## config.mk

```make
export PLATFORM = asap7
export DESIGN_NAME = mips_run_ctrl
export DESIGN_NICKNAME = d
export VERILOG_FILES = /design/src/rtl/mips_run_ctrl.sv
export SDC_FILE = /design/constraint.sdc
export NUM_CORES = 1
export LEC_CHECK = 0
export BUFFER_PORTS_ARGS = -buffer_cell BUFx2_ASAP7_75t_R
export CAP_MARGIN = 10
export CORE_UTILIZATION = 55
export CORNER = WC
export CTS_BUF_LIST = BUFx4_ASAP7_75t_R BUFx8_ASAP7_75t_R
export DETAILED_ROUTE_END_ITERATION = 6
export PLACE_DENSITY = 0.76
export SLEW_MARGIN = 20
export SYNTH_ARGS = -nofsm -noshare
export SYNTH_HDL_FRONTEND = slang
export SYNTH_SLANG_ARGS = --single-unit
```

## constraint.sdc

```tcl
# times in ps, capacitances in fF
create_clock -name clk -period 717 [get_ports clk]
set_input_delay 35.85 -clock clk [delete_from_list [all_inputs] [get_ports clk]]
set_output_delay 35.85 -clock clk [all_outputs]
set_load 3 [all_outputs]
```

## src/rtl/mips_run_ctrl.sv

```systemverilog
// Run controller for a pipelined MIPS core: sequences CPU reset, enables execution,
// and stops the run on halt, PC stall or cycle budget while counting cycles and retirements.
module mips_run_ctrl #(
  parameter int unsigned RESET_CYCLES = 1,
  parameter int unsigned MAX_CYCLES   = 350,
  parameter int unsigned STALL_LIMIT  = 16,
  parameter logic [31:0] HALT_PC      = 32'hFFFF_FFFC,
  parameter bit          HALT_PC_EN   = 1'b1,
  parameter bit          AUTO_START   = 1'b1,
  parameter int unsigned CW           = 32
) (
  input  logic          clk,
  input  logic          res,
  input  logic          start,
  input  logic          halt_in,
  input  logic [31:0]   pc_in,
  input  logic          retire_valid,
  output logic          cpu_res,
  output logic          run,
  output logic          done,
  output logic [1:0]    stop_cause,
  output logic [CW-1:0] cycle_cnt,
  output logic [CW-1:0] instr_cnt
);

  typedef enum logic [1:0] {IDLE, RST, RUN, DONE} state_t;

  localparam logic [CW-1:0] CNT_MAX    = '1;
  localparam logic [7:0]    RST_LAST   = 8'(RESET_CYCLES - 1);
  localparam logic [63:0]   TIME_LAST  = 64'(MAX_CYCLES) - 64'd1;
  localparam logic [31:0]   STALL_LAST = 32'(STALL_LIMIT) - 32'd1;

  state_t        state, state_n;
  logic [7:0]    rst_cnt, rst_cnt_n;
  logic [31:0]   stall_cnt, stall_cnt_n;
  logic [31:0]   prev_pc;
  logic          pc_valid, pc_valid_n;
  logic          cpu_res_n, run_n, done_n;
  logic [1:0]    cause_n;
  logic [CW-1:0] cyc_n, ins_n;
  logic          pc_same, halt_hit, stall_hit, time_hit;

  // pc_valid keeps the first RUN cycle from comparing against a PC seen while the CPU was held in reset.
  always_comb begin
    pc_same   = pc_valid && (pc_in == prev_pc);
    halt_hit  = halt_in || (HALT_PC_EN && (pc_in == HALT_PC));
    stall_hit = (STALL_LIMIT != 0) && pc_same && (stall_cnt == STALL_LAST);
    time_hit  = (MAX_CYCLES != 0) && (64'(cycle_cnt) == TIME_LAST);
  end

  always_comb begin
    state_n     = state;
    rst_cnt_n   = rst_cnt;
    stall_cnt_n = stall_cnt;
    pc_valid_n  = pc_valid;
    cause_n     = stop_cause;
    cyc_n       = cycle_cnt;
    ins_n       = instr_cnt;
    case (state)
      IDLE: if (start || AUTO_START) state_n = RST;
      RST: begin
        if (rst_cnt == RST_LAST) state_n = RUN;
        else rst_cnt_n = rst_cnt + 8'd1;
      end
      RUN: begin
        if (cycle_cnt != CNT_MAX) cyc_n = cycle_cnt + CW'(1);
        if (retire_valid && (instr_cnt != CNT_MAX)) ins_n = instr_cnt + CW'(1);
        pc_valid_n = 1'b1;
        if (!pc_same) stall_cnt_n = '0;
        else if (stall_cnt != 32'hFFFF_FFFF) stall_cnt_n = stall_cnt + 32'd1;
        if (halt_hit) begin
          state_n = DONE;
          cause_n = 2'd1;
        end else if (stall_hit) begin
          state_n = DONE;
          cause_n = 2'd3;
        end else if (time_hit) begin
          state_n = DONE;
          cause_n = 2'd2;
        end
      end
      DONE: if (start) state_n = RST;
      default: state_n = IDLE;
    endcase
    // Every fresh entry into RST starts a clean run.
    if ((state_n == RST) && (state != RST)) begin
      rst_cnt_n   = '0;
      stall_cnt_n = '0;
      pc_valid_n  = 1'b0;
      cause_n     = 2'd0;
      cyc_n       = '0;
      ins_n       = '0;
    end
    cpu_res_n = (state_n == IDLE) || (state_n == RST);
    run_n     = (state_n == RUN);
    done_n    = (state_n == DONE);
  end

  always_ff @(posedge clk) begin
    if (res) begin
      state      <= IDLE;
      rst_cnt    <= '0;
      stall_cnt  <= '0;
      pc_valid   <= 1'b0;
      prev_pc    <= '0;
      cpu_res    <= 1'b1;
      run        <= 1'b0;
      done       <= 1'b0;
      stop_cause <= 2'd0;
      cycle_cnt  <= '0;
      instr_cnt  <= '0;
    end else begin
      state      <= state_n;
      rst_cnt    <= rst_cnt_n;
      stall_cnt  <= stall_cnt_n;
      pc_valid   <= pc_valid_n;
      prev_pc    <= pc_in;
      cpu_res    <= cpu_res_n;
      run        <= run_n;
      done       <= done_n;
      stop_cause <= cause_n;
      cycle_cnt  <= cyc_n;
      instr_cnt  <= ins_n;
    end
  end

endmodule

```

==> results of run 1 <==
tightest hold or removal path, delay by kind of cell:
family / cells / cell delay (ps)
buf+inv: 3 / 82
simple gates: 1 / 28
kinds of logic (layout without fill, tap and decap cells):
kind of cell | count (synthesis) | after routing | synth area share, %
AND/OR/NAND/NOR | 369 | 369 | 32.8
flip-flops | 144 | 144 | 39.2
AO/OA/AOI/OAI | 119 | 119 | 15.3
buffers and inverters | 176 | 334 | 9.18
XOR/XNOR | 23 | 23 | 3.45
flip-flops by register name, summed over array words and instances, names as in the netlist:
register and cells:
cycle_cnt 32, cpu_res 1, stop_cause 2, done 1
pc_valid 1, stall_cnt 32, rst_cnt 8, state 2
instr_cnt 32, run 1, prev_pc 32
Yosys cell counts, drive strengths merged, types with 16 or more instances:
cell and number:
NAND2 37, OA211 24, INV 115, OAI21 26, AO31 18, NOR2 29
AND5 16, OR3 53, AND4 27, OR4 42, BUF 61, XNOR2 19
DFFHQN 144, OR2 25, AND2 55, AND3 63
per-stage QoR:
stage                     area (sq um)  utilization [%]  hold WS, ps  worst slack (ps)
after global placement             114             59.3         67.7              99.8
after detailed placement           114             59.3         67.4              95.5
after global routing               124             64.5        0.839              77.4
after floorplan                    107                -         29.4               122
final                              124             64.5         7.26              89.1
after CTS                          124             64.5         3.45              92.6
final cells by class:
class | count | area, sq um
inverters | 115 | 5.03
clock inverters | 13 | 1.71
fillers | 961 | 68.0
well taps | 102 | 2.97
flip-flops and latches | 144 | 42.0
multi-input cells | 511 | 55.4
clock buffers | 19 | 3.11
repair buffers | 187 | 13.6
power by group through the flow:
stage          Sequential (mW)  Clock, mW  Combinational [mW]
4_1_cts                  0.193      0.152              0.0369
2_1_floorplan            0.199          0              0.0248
3_3_place_gp             0.199          0              0.0313
6_report                 0.193      0.151              0.0372
5_1_grt                  0.193      0.159              0.0388
3_5_place_dp             0.199          0              0.0315
timing repair:
| item | in CTS | in global routing |
|---|---|---|
| hold endpoints to repair | 39 | 0 |
| hold buffers | 71 | 0 |
| resized for setup | 0 | 0 |
routing by layer:
metal | vias up | part of all wire [%] | wire length [um]
M1 | 3165 | - | -
M2 | 4202 | 39 | 820
M3 | 430 | 50 | 1050
M4 | 85 | 9.0 | 191
M5 | 0 | 2.6 | 56
M6 | 0 | 0 | 0
M7 | - | 0 | 0
cells in the final DEF, fill, tap and decap left out, types with 2 or more instances in the layout:
cell and n:
OR4x1_ASAP7_75t_R 36, AND5x1_ASAP7_75t_R 16, CKINVDCx5p33_ASAP7_75t_R 2, AND2x2_ASAP7_75t_R 54, BUFx8_ASAP7_75t_R 16, OA211x2_ASAP7_75t_R 24
NOR3x1_ASAP7_75t_R 4, AOI22x1_ASAP7_75t_R 5, XOR2x2_ASAP7_75t_R 4, INVx6_ASAP7_75t_R 2, INVx5_ASAP7_75t_R 6, BUFx2_ASAP7_75t_R 187
OA22x2_ASAP7_75t_R 7, NOR2x1_ASAP7_75t_R 28, AO22x1_ASAP7_75t_R 2, AOI21x1_ASAP7_75t_R 9, DFFHQNx1_ASAP7_75t_R 144, OAI21x1_ASAP7_75t_R 26
AND4x1_ASAP7_75t_R 27, INVx3_ASAP7_75t_R 3, XNOR2x2_ASAP7_75t_R 18, OR2x2_ASAP7_75t_R 24, OR4x2_ASAP7_75t_R 6, OA21x2_ASAP7_75t_R 11
NAND3x1_ASAP7_75t_R 2, AO31x2_ASAP7_75t_R 18, AO32x1_ASAP7_75t_R 7, OR5x1_ASAP7_75t_R 14, OR3x1_ASAP7_75t_R 53, OA31x2_ASAP7_75t_R 3
INVx1_ASAP7_75t_R 115, NAND2x1_ASAP7_75t_R 37, AO21x1_ASAP7_75t_R 5, AND3x1_ASAP7_75t_R 61, BUFx4_ASAP7_75t_R 3
worst min-delay path by stage:
stage,startpoint,endpoint,cells past startpoint
6_report,pc_in[15],prev_pc[15],4
5_1_grt,pc_in[18],prev_pc[18],4
3_3_place_gp,res,run,2
3_5_place_dp,res,run,2
4_1_cts,pc_in[5],prev_pc[5],4
2_1_floorplan,res,state[1],1
==> metrics.md, run 1 <==
| Metric | Value |
|---|---|
| Run status | finished clean |
| Synth top area share | 39.2% |
| Via density per instance | 7.22 |
| Warnings from Yosys | 1 |
| Upper clock frequency limit | 1.59 GHz |
| Portion of total power attributed to the clock network | 39.7% |
| Largest cells by area after synthesis | DFFHQNx1_ASAP7_75t_R (39%), AND3x1_ASAP7_75t_R (5.0%), INVx1_ASAP7_75t_R (4.7%), AND2x2_ASAP7_75t_R (4.4%), OR3x1_ASAP7_75t_R (4.3%) |
| Vias after detailed routing | 7882 |
| Flop2flop setup slack | 89 ps |
| Path category of the worst min-delay check | primary input to flip-flop |
| Async SR Flop Fraction | 0% |
| Post-synth top area cell | DFFHQNx1_ASAP7_75t_R |
| Critical path destination | instr_cnt[19] |
| Number of clock sinks | 144 |
| Setup repair after global routing missed its margin | false |
| Ratio of cells with drive above 1 in the final layout | 40.0% |
| Leakage power total | 1620 nW |
| Drc violations | 0 |
| Clock transition time at the flip-flop clock pins of the worst setup and hold paths | 27 ps |
| Combined area of all synthesized cells | 107 sq um |
| Detailed Route Iter0 Violations | 199 |
| Global-route congestion overflow total | 0 |
| Global-route usage over all layers | 10.0% |
| Via count of the first global-routing pass | 7343 |
| Mapped Avg Cell Area | 0.129 sq um |
| Top-level port count | 106 |
| Design internal power | 0.280 mW |
| Arrival time reported for the critical path endpoint | 721 ps |
| Family of cells with the greatest summed delay on the critical path | simple AND/OR/NAND/NOR gates |
| Initial Utilization | 55.9% |
| Worst Setup End Kind | flip-flop |
| Most Used Layer, Global Route | M2 |
| Source-to-sink clock delay at the later pin of the worst-skew pair | 119 ps |
| Worst reg-to-reg path cell count | 7 |
| Crit. Startpoint | instr_cnt[0] |
| Mapped Cells | 831 |
| Number of detailed-route iterations in the first pass | 4 |
| Post-synthesis net count | 868 |
| Power density of the placed cells | 3080 nW/um^2 |
| Number of input and output port buffers inserted | 105 |
| Buffer count from post-CTS setup fixing | 0 |
| Buffer type at the clock tree root | BUFx4_ASAP7_75t_R |
| Crit path required time | 810 ps |
| Routed wire per std cell | 1.94 um |
| Global placer's final weighted congestion | 0.559 |
| Capturing point of the worst reg2reg path | instr_cnt[19] |
| Fin. max-slew vios | 0 |
| # diodes | 0 |
| Period utilization | 87.6% |
| Total design power | 0.381 mW |
| Worst setup skew after layout | 9.34 ps |
| Minimum period implied by the final worst setup slack | 628 ps |
| Worst slew slack as a fraction of its limit | 31.5% |
| M3 Usage GRT | 20.0% |
| Wire length reported by the detailed router | 2.12 mm |
| Number of maximum-capacitance constraint violations | 0 |
| Critical path, cell by cell | OR5x1 > OR3x1 > OR5x1 > OR3x1 > OR4x2 > OR3x1 > AOI21x1 |
| Count of different cell masters after synthesis | 42 |
| Instance count after placement with tap cells included | 988 |
| Leading register cell type out of synthesis | DFFHQNx1_ASAP7_75t_R |
| M2 global-route usage | 22.8% |
| M4 GRT Util | 3.48% |
| Antenna viol nets, final | 0 |
| Number of nets in the final layout | 1013 |
| Setup_tns | 0 ps |
| Setup-failing EPs final | 0 |
| Buffer levels on the longest clock path | 2 |
| Total Die Area | 255 sq um |
| Switch share | 26.1% |
| Die width | 16.0 um |
| Core area | 192 sq um |
| Wire length of the first global-routing pass | 3.42 mm |
| Maximum number of pins on one net before global-route repair | 40 |
| Fraction of power consumed by sequential logic | 50.6% |
| Element type at the critical path start | flip-flop |
| Maximum fanout encountered on the critical timing path | 8 |
| Depth of the critical timing path with buffers and inverters included | 7 |
| Maximum single-stage delay on the critical path | 108 ps |
| Post-DP HPWL | 1.46 mm |
| Share of the yosys chip area belonging to registers | 39.2% |
| Category of the most critical setup path | flip-flop to flip-flop |
| Launch instance of the worst register-to-register path | instr_cnt[0] |
| Total buffers and inverters traversed by the critical path | 0 |
| Area growth from synthesis to layout | 15.5% |
| Peak supply drop | 0.00127 V |
| CTS tree | done |
| Row cnt | 51 |
| Vertical die dimension | 16.0 um |
| Flop and latch count out of synthesis | 144 |
| Library cell contributing the largest single delay on the critical path | OR5x1_ASAP7_75t_R |
| Comb pwr share | 9.8% |
| Critical path's most frequent cell | OR3x1_ASAP7_75t_R |
| Num CTS Buffers | 17 |
| CTS H-Tree Depth | 4 |
| Final std cells w/o fill | 1091 |
| Tightest Pin Transition | 219 ps |
| Final Hold Violating Endpoints | 0 |
| Switching component of the power | 0.0996 mW |
Note: power is estimated with default switching activity, not from simulation.
==> run 2, diff against run 1 <==
CORE_UTILIZATION = 40   (was 55)
PLACE_DENSITY = 0.58   (was 0.76)
==> metrics.md, run 2 (synthesis results as in run 1) <==
| Metric | Value |
|---|---|
| Post-DP HPWL | 1.53 mm (was 1.46 mm) |
| Worst setup skew after layout | 12.0 ps (was 9.34 ps) |
| Area growth from synthesis to layout | 18.3% (was 15.5%) |
| Setup-failing EPs final | 0 (unchanged) |
| Maximum number of pins on one net before global-route repair | 36 (was 40) |
| Worst Setup End Kind | flip-flop (unchanged) |
| Routed wire per std cell | 1.95 um (was 1.94 um) |
| Crit path required time | 824 ps (was 810 ps) |
| CTS H-Tree Depth | 4 (unchanged) |
| Number of input and output port buffers inserted | 105 (unchanged) |
| Buffer type at the clock tree root | BUFx4_ASAP7_75t_R (unchanged) |
| Minimum period implied by the final worst setup slack | 618 ps (was 628 ps) |
| Global-route usage over all layers | 7.66% (was 10.0%) |
| Row cnt | 60 (was 51) |
| Drc violations | 0 (unchanged) |
| Via count of the first global-routing pass | 7189 (was 7343) |
| Category of the most critical setup path | flip-flop to flip-flop (unchanged) |
| Vias after detailed routing | 7776 (was 7882) |
| Element type at the critical path start | flip-flop (unchanged) |
| Upper clock frequency limit | 1.62 GHz (was 1.59 GHz) |
| Setup repair after global routing missed its margin | false (unchanged) |
| Vertical die dimension | 18.4 um (was 16.0 um) |
| Number of clock sinks | 144 (unchanged) |
| Path category of the worst min-delay check | primary input to flip-flop (unchanged) |
| Top library cells by usage in the layout, fill and taps aside | BUFx2_ASAP7_75t_R (197), DFFHQNx1_ASAP7_75t_R (144), INVx1_ASAP7_75t_R (115), AND3x1_ASAP7_75t_R (61), AND2x2_ASAP7_75t_R (54) (was BUFx2_ASAP7_75t_R (187), DFFHQNx1_ASAP7_75t_R (144), INVx1_ASAP7_75t_R (115), AND3x1_ASAP7_75t_R (61), AND2x2_ASAP7_75t_R (54)) |
| Core area | 264 sq um (was 192 sq um) |
| Post-layout instance area | 127 sq um (was 124 sq um) |
| # diodes | 0 (unchanged) |
| Buffer levels on the longest clock path | 2 (unchanged) |
| Top-level port count | 106 (unchanged) |
| Multi-input logic area | 55.4 sq um (unchanged) |
| Buffer count from post-CTS setup fixing | 0 (unchanged) |
| Number of maximum-capacitance constraint violations | 0 (unchanged) |
| Initial Utilization | 40.6% (was 55.9%) |
| Total Die Area | 337 sq um (was 255 sq um) |
| Number of nets in the final layout | 1023 (was 1013) |
| Tightest Pin Transition | 203 ps (was 219 ps) |
| Antenna viol nets, final | 0 (unchanged) |
| Die width | 18.4 um (was 16.0 um) |
| Global-route congestion overflow total | 0 (unchanged) |
| Num CTS Buffers | 17 (unchanged) |
| Clock transition time at the flip-flop clock pins of the worst setup and hold paths | 35 ps (was 27 ps) |
| Fin. max-slew vios | 0 (unchanged) |
| Maximum fanout encountered on the critical timing path | 18 (was 8) |
| Worst slew slack as a fraction of its limit | 36.5% (was 31.5%) |
| Fin util | 48.0% (was 64.5%) |
| Peak supply drop | 0.00125 V (was 0.00127 V) |
| Wire length of the first global-routing pass | 3.44 mm (was 3.42 mm) |
| Number of filler cells placed in the layout | 1363 (was 961) |
| Ratio of cells with drive above 1 in the final layout | 40.6% (was 40.0%) |
| Leakage power total | 1630 nW (was 1620 nW) |
| Detailed Route Iter0 Violations | 162 (was 199) |
| Wire length reported by the detailed router | 2.18 mm (was 2.12 mm) |
| Storage element area | 42.0 sq um (unchanged) |
| Via density per instance | 6.95 (was 7.22) |
| Run status | finished clean (unchanged) |
| Post-placement cell area | 114 sq um (about the same) |
| Commonest non-fill, non-tap cell in the layout | BUFx2_ASAP7_75t_R (unchanged) |
| CTS tree | done (unchanged) |
| Power density of the placed cells | 3110 nW/um^2 (was 3080 nW/um^2) |
| Number of detailed-route iterations in the first pass | 3 (was 4) |
| Arrival time reported for the critical path endpoint | 725 ps (was 721 ps) |
| Source-to-sink clock delay at the later pin of the worst-skew pair | 120 ps (was 119 ps) |
| Period utilization | 86.2% (was 87.6%) |
| Global placer's final weighted congestion | 0.537 (was 0.559) |
| Setup_tns | 0 ps (unchanged) |
| Final Hold Violating Endpoints | 0 (unchanged) |
run 2: repair_timing:
item / in CTS / in global routing
gates resized for setup: 0 / 0
hold buffers: 70 / 10
hold endpoints to repair: 38 / 10
run 2: final timing paths:
kind / start / to / slack (ps) / cells past startpoint
setup / recovery: stall_cnt[13] / stall_cnt[28] / 99 / 8
hold / removal: pc_in[27] / prev_pc[27] / 8 / 4
setup reg to reg: stall_cnt[13] / stall_cnt[28] / 99 / 8
hold reg to reg: pc_valid / pc_valid / 87 / 1
run 2: through the flow:
stage,total power [mW],setup WS (ps),instances,hold WS [ps]
final,0.394,98.6,1119,7.74
after global routing,0.404,85.1,1119,0.290
after CTS,0.395,102,1109,1.42
after detailed placement,0.231,104,1007,66.2
after global placement,0.231,106,1007,66.3
after floorplan,0.224,122,831,29.4
run 2: report_power, final:
group / switching (mW) / internal, mW / leakage (nW) / total (mW)
registers: 0.00237 / 0.190 / 374 / 0.192
clock network: 0.0872 / 0.0771 / 86.9 / 0.164
logic: 0.0196 / 0.0167 / 1170 / 0.0375
run 2: critical path, cell delays in order, from the launching register on:
cell	delay [ps]
DFFHQNx1_ASAP7_75t_R	110
OR5x1_ASAP7_75t_R	87
OR5x1_ASAP7_75t_R	93
OR3x1_ASAP7_75t_R	63
NOR2x2_ASAP7_75t_R	31
NAND3x2_ASAP7_75t_R	34
BUFx2_ASAP7_75t_R	90
AO31x2_ASAP7_75t_R	44
OA211x2_ASAP7_75t_R	52
run 2: area by class of cell:
cell class	count	area share, %
Clock buffer	18	2.43
Inverter	115	3.97
Multi-Input combinational cell	511	43.7
Clock inverter	14	2.75
Sequential cell	144	33.1
Timing Repair Buffer	197	11.3
Tap cell	120	2.76
run 2: metal layers:
layer	vias to the layer above	track usage [%]	routed length (um)
M4	76	2.38	117
M5	0	2.23	66
M6	0	0	0
M3	266	15.1	1070
M1	3185	-	-
M2	4249	17.8	925
M7	-	0	0
==> run 3, diff against run 2 <==
CTS_CLUSTER_SIZE = 40   (was unset)
PLACE_DENSITY = unset   (was 0.58)
PLACE_DENSITY_LB_ADDON = 0.12   (was unset)
==> metrics.md, run 3 (synthesis results as in run 1) <==
| Metric | Value |
|---|---|
| Leakage power total | 1620 nW (was 1630 nW) |
| Worst slew slack as a fraction of its limit | 40.2% (was 36.5%) |
| Number of maximum-capacitance constraint violations | 0 (unchanged) |
| Via count of the first global-routing pass | 7159 (was 7189) |
| Upper clock frequency limit | 1.60 GHz (was 1.62 GHz) |
| Setup_tns | 0 ps (unchanged) |
| Top library cells by usage in the layout, fill and taps aside | BUFx2_ASAP7_75t_R (186), DFFHQNx1_ASAP7_75t_R (144), INVx1_ASAP7_75t_R (115), AND3x1_ASAP7_75t_R (61), AND2x2_ASAP7_75t_R (54) (was BUFx2_ASAP7_75t_R (197), DFFHQNx1_ASAP7_75t_R (144), INVx1_ASAP7_75t_R (115), AND3x1_ASAP7_75t_R (61), AND2x2_ASAP7_75t_R (54)) |
| CTS H-Tree Depth | 4 (unchanged) |
| Core area | 264 sq um (unchanged) |
| Buffer type at the clock tree root | BUFx4_ASAP7_75t_R (unchanged) |
| Fin. max-slew vios | 0 (unchanged) |
| Final std cells w/o fill | 1111 (was 1119) |
| Worst setup slack after layout | 92.3 ps (was 98.6 ps) |
| Buffer count from post-CTS setup fixing | 0 (unchanged) |
| Global-route congestion overflow total | 0 (unchanged) |
| Wire length reported by the detailed router | 2.19 mm (was 2.18 mm) |
| Run status | finished clean (unchanged) |
| Setup repair after global routing missed its margin | false (unchanged) |
| Number of clock sinks | 144 (unchanged) |
| Storage element area | 42.0 sq um (unchanged) |
| Worst setup skew after layout | 9.50 ps (was 12.0 ps) |
| # diodes | 0 (unchanged) |
| Die width | 18.4 um (unchanged) |
| Minimum period implied by the final worst setup slack | 625 ps (was 618 ps) |
| Initial Utilization | 40.6% (unchanged) |
| Top-level port count | 106 (unchanged) |
| Area growth from synthesis to layout | 16.1% (was 18.3%) |
| Worst-case hold slack | 8.08 ps (was 7.74 ps) |
| Num CTS Buffers | 17 (unchanged) |
| Buffer levels on the longest clock path | 2 (unchanged) |
| Routed wire per std cell | 1.97 um (was 1.95 um) |
| Maximum number of pins on one net before global-route repair | 35 (was 36) |
| Path category of the worst min-delay check | primary input to flip-flop (unchanged) |
| Final Hold Violating Endpoints | 0 (unchanged) |
| Total design power | 0.379 mW (was 0.394 mW) |
| Total Die Area | 337 sq um (unchanged) |
| Category of the most critical setup path | flip-flop to flip-flop (unchanged) |
| Peak supply drop | 0.00105 V (was 0.00125 V) |
| Arrival time reported for the critical path endpoint | 721 ps (was 725 ps) |
| Setup-failing EPs final | 0 (unchanged) |
| Ratio of cells with drive above 1 in the final layout | 40.2% (was 40.6%) |
| Post-placement cell area | 114 sq um (about the same) |
| Period utilization | 87.1% (was 86.2%) |
| Number of input and output port buffers inserted | 105 (unchanged) |
| Via density per instance | 7.01 (was 6.95) |
| CTS tree | done (unchanged) |
| Number of detailed-route iterations in the first pass | 4 (was 3) |
| Vertical die dimension | 18.4 um (unchanged) |
| Detailed Route Iter0 Violations | 138 (was 162) |
| Maximum fanout encountered on the critical timing path | 8 (was 18) |
| Source-to-sink clock delay at the later pin of the worst-skew pair | 117 ps (was 120 ps) |
| Tightest Pin Transition | 191 ps (was 203 ps) |
| Drc violations | 0 (unchanged) |
| Power density of the placed cells | 3050 nW/um^2 (was 3110 nW/um^2) |
| Commonest non-fill, non-tap cell in the layout | BUFx2_ASAP7_75t_R (unchanged) |
| Crit path required time | 813 ps (was 824 ps) |
| Vias after detailed routing | 7792 (was 7776) |
| Worst Setup End Kind | flip-flop (unchanged) |
| Global placer's final weighted congestion | 0.535 (was 0.537) |
| Post-DP HPWL | 1.54 mm (was 1.53 mm) |
| Pre-CTS setup slack | 92.1 ps (was 104 ps) |
| Row cnt | 60 (unchanged) |
| Antenna viol nets, final | 0 (unchanged) |
| Clock transition time at the flip-flop clock pins of the worst setup and hold paths | 30 ps (was 35 ps) |
| Fin util | 47.1% (was 48.0%) |
| Wire length of the first global-routing pass | 3.51 mm (was 3.44 mm) |
| Global-route usage over all layers | 7.83% (was 7.66%) |
| Element type at the critical path start | flip-flop (unchanged) |
| Multi-input logic area | 55.4 sq um (unchanged) |
| Number of nets in the final layout | 1016 (was 1023) |
| Number of filler cells placed in the layout | 1374 (was 1363) |
| Post-layout instance area | 124 sq um (was 127 sq um) |
| Instance count after placement with tap cells included | 1007 (unchanged) |
-- run 3: changes by cell type in the layout (fill, tap and decap cells not counted) --
cell and delta:
BUFx2_ASAP7_75t_R -11, BUFx3_ASAP7_75t_R +4, CKINVDCx5p33_ASAP7_75t_R -3, CKINVDCx6p67_ASAP7_75t_R -2
CKINVDCx8_ASAP7_75t_R -2, INVx3_ASAP7_75t_R +2, INVx4_ASAP7_75t_R +2, INVx5_ASAP7_75t_R +2
BUFx8_ASAP7_75t_R -1, INVx2_ASAP7_75t_R +1
-- run 3: cell type report --
class | instances | share of cell area, %
clock inverter | 14 | 1.42
inverter | 115 | 4.04
tap | 120 | 2.81
multi-input combinational | 511 | 44.5
clock buffer | 17 | 2.33
sequential | 144 | 33.7
timing repair buffer | 190 | 11.2
-- run 3: path summary, 6_finish.rpt --
check	to	cells after the start	slack, ps	start
worst max-delay path	instr_cnt[17]	7	92	instr_cnt[0]
worst min register to register	pc_valid	1	83	pc_valid
worst max register to register	instr_cnt[17]	7	92	instr_cnt[0]
worst min-delay path	prev_pc[22]	4	8	pc_in[22]
-- run 3: critical path, cell delays in order, from the launching register on --
cell	delay, ps
DFFHQNx1_ASAP7_75t_R	107
OR5x1_ASAP7_75t_R	79
OR3x1_ASAP7_75t_R	56
OR5x1_ASAP7_75t_R	108
OR3x1_ASAP7_75t_R	87
OR4x2_ASAP7_75t_R	89
XNOR2x2_ASAP7_75t_R	50
AND2x4_ASAP7_75t_R	26
-- run 3: report_power, final --
group          switching (mW)  leakage, nW  internal (mW)
logic                  0.0195         1170         0.0166
registers             0.00235          374          0.190
clock network          0.0789         76.7         0.0701
total                   0.101         1620          0.277
-- run 3: timing repair --
item,in CTS,in global routing
hold endpoints to repair,38,3
hold buffers,70,3
gates resized for setup,0,0
-- run 3: routing by layer --
metal / track usage [%] / wire length, um / vias to the layer above
M1: - / - / 3170
M2: 19.0 / 958 / 4219
M3: 15.2 / 1050 / 327
M4: 2.20 / 132 / 76
M5: 1.93 / 55 / 0
M6: 0 / 0 / 0
M7: 0 / 0 / -
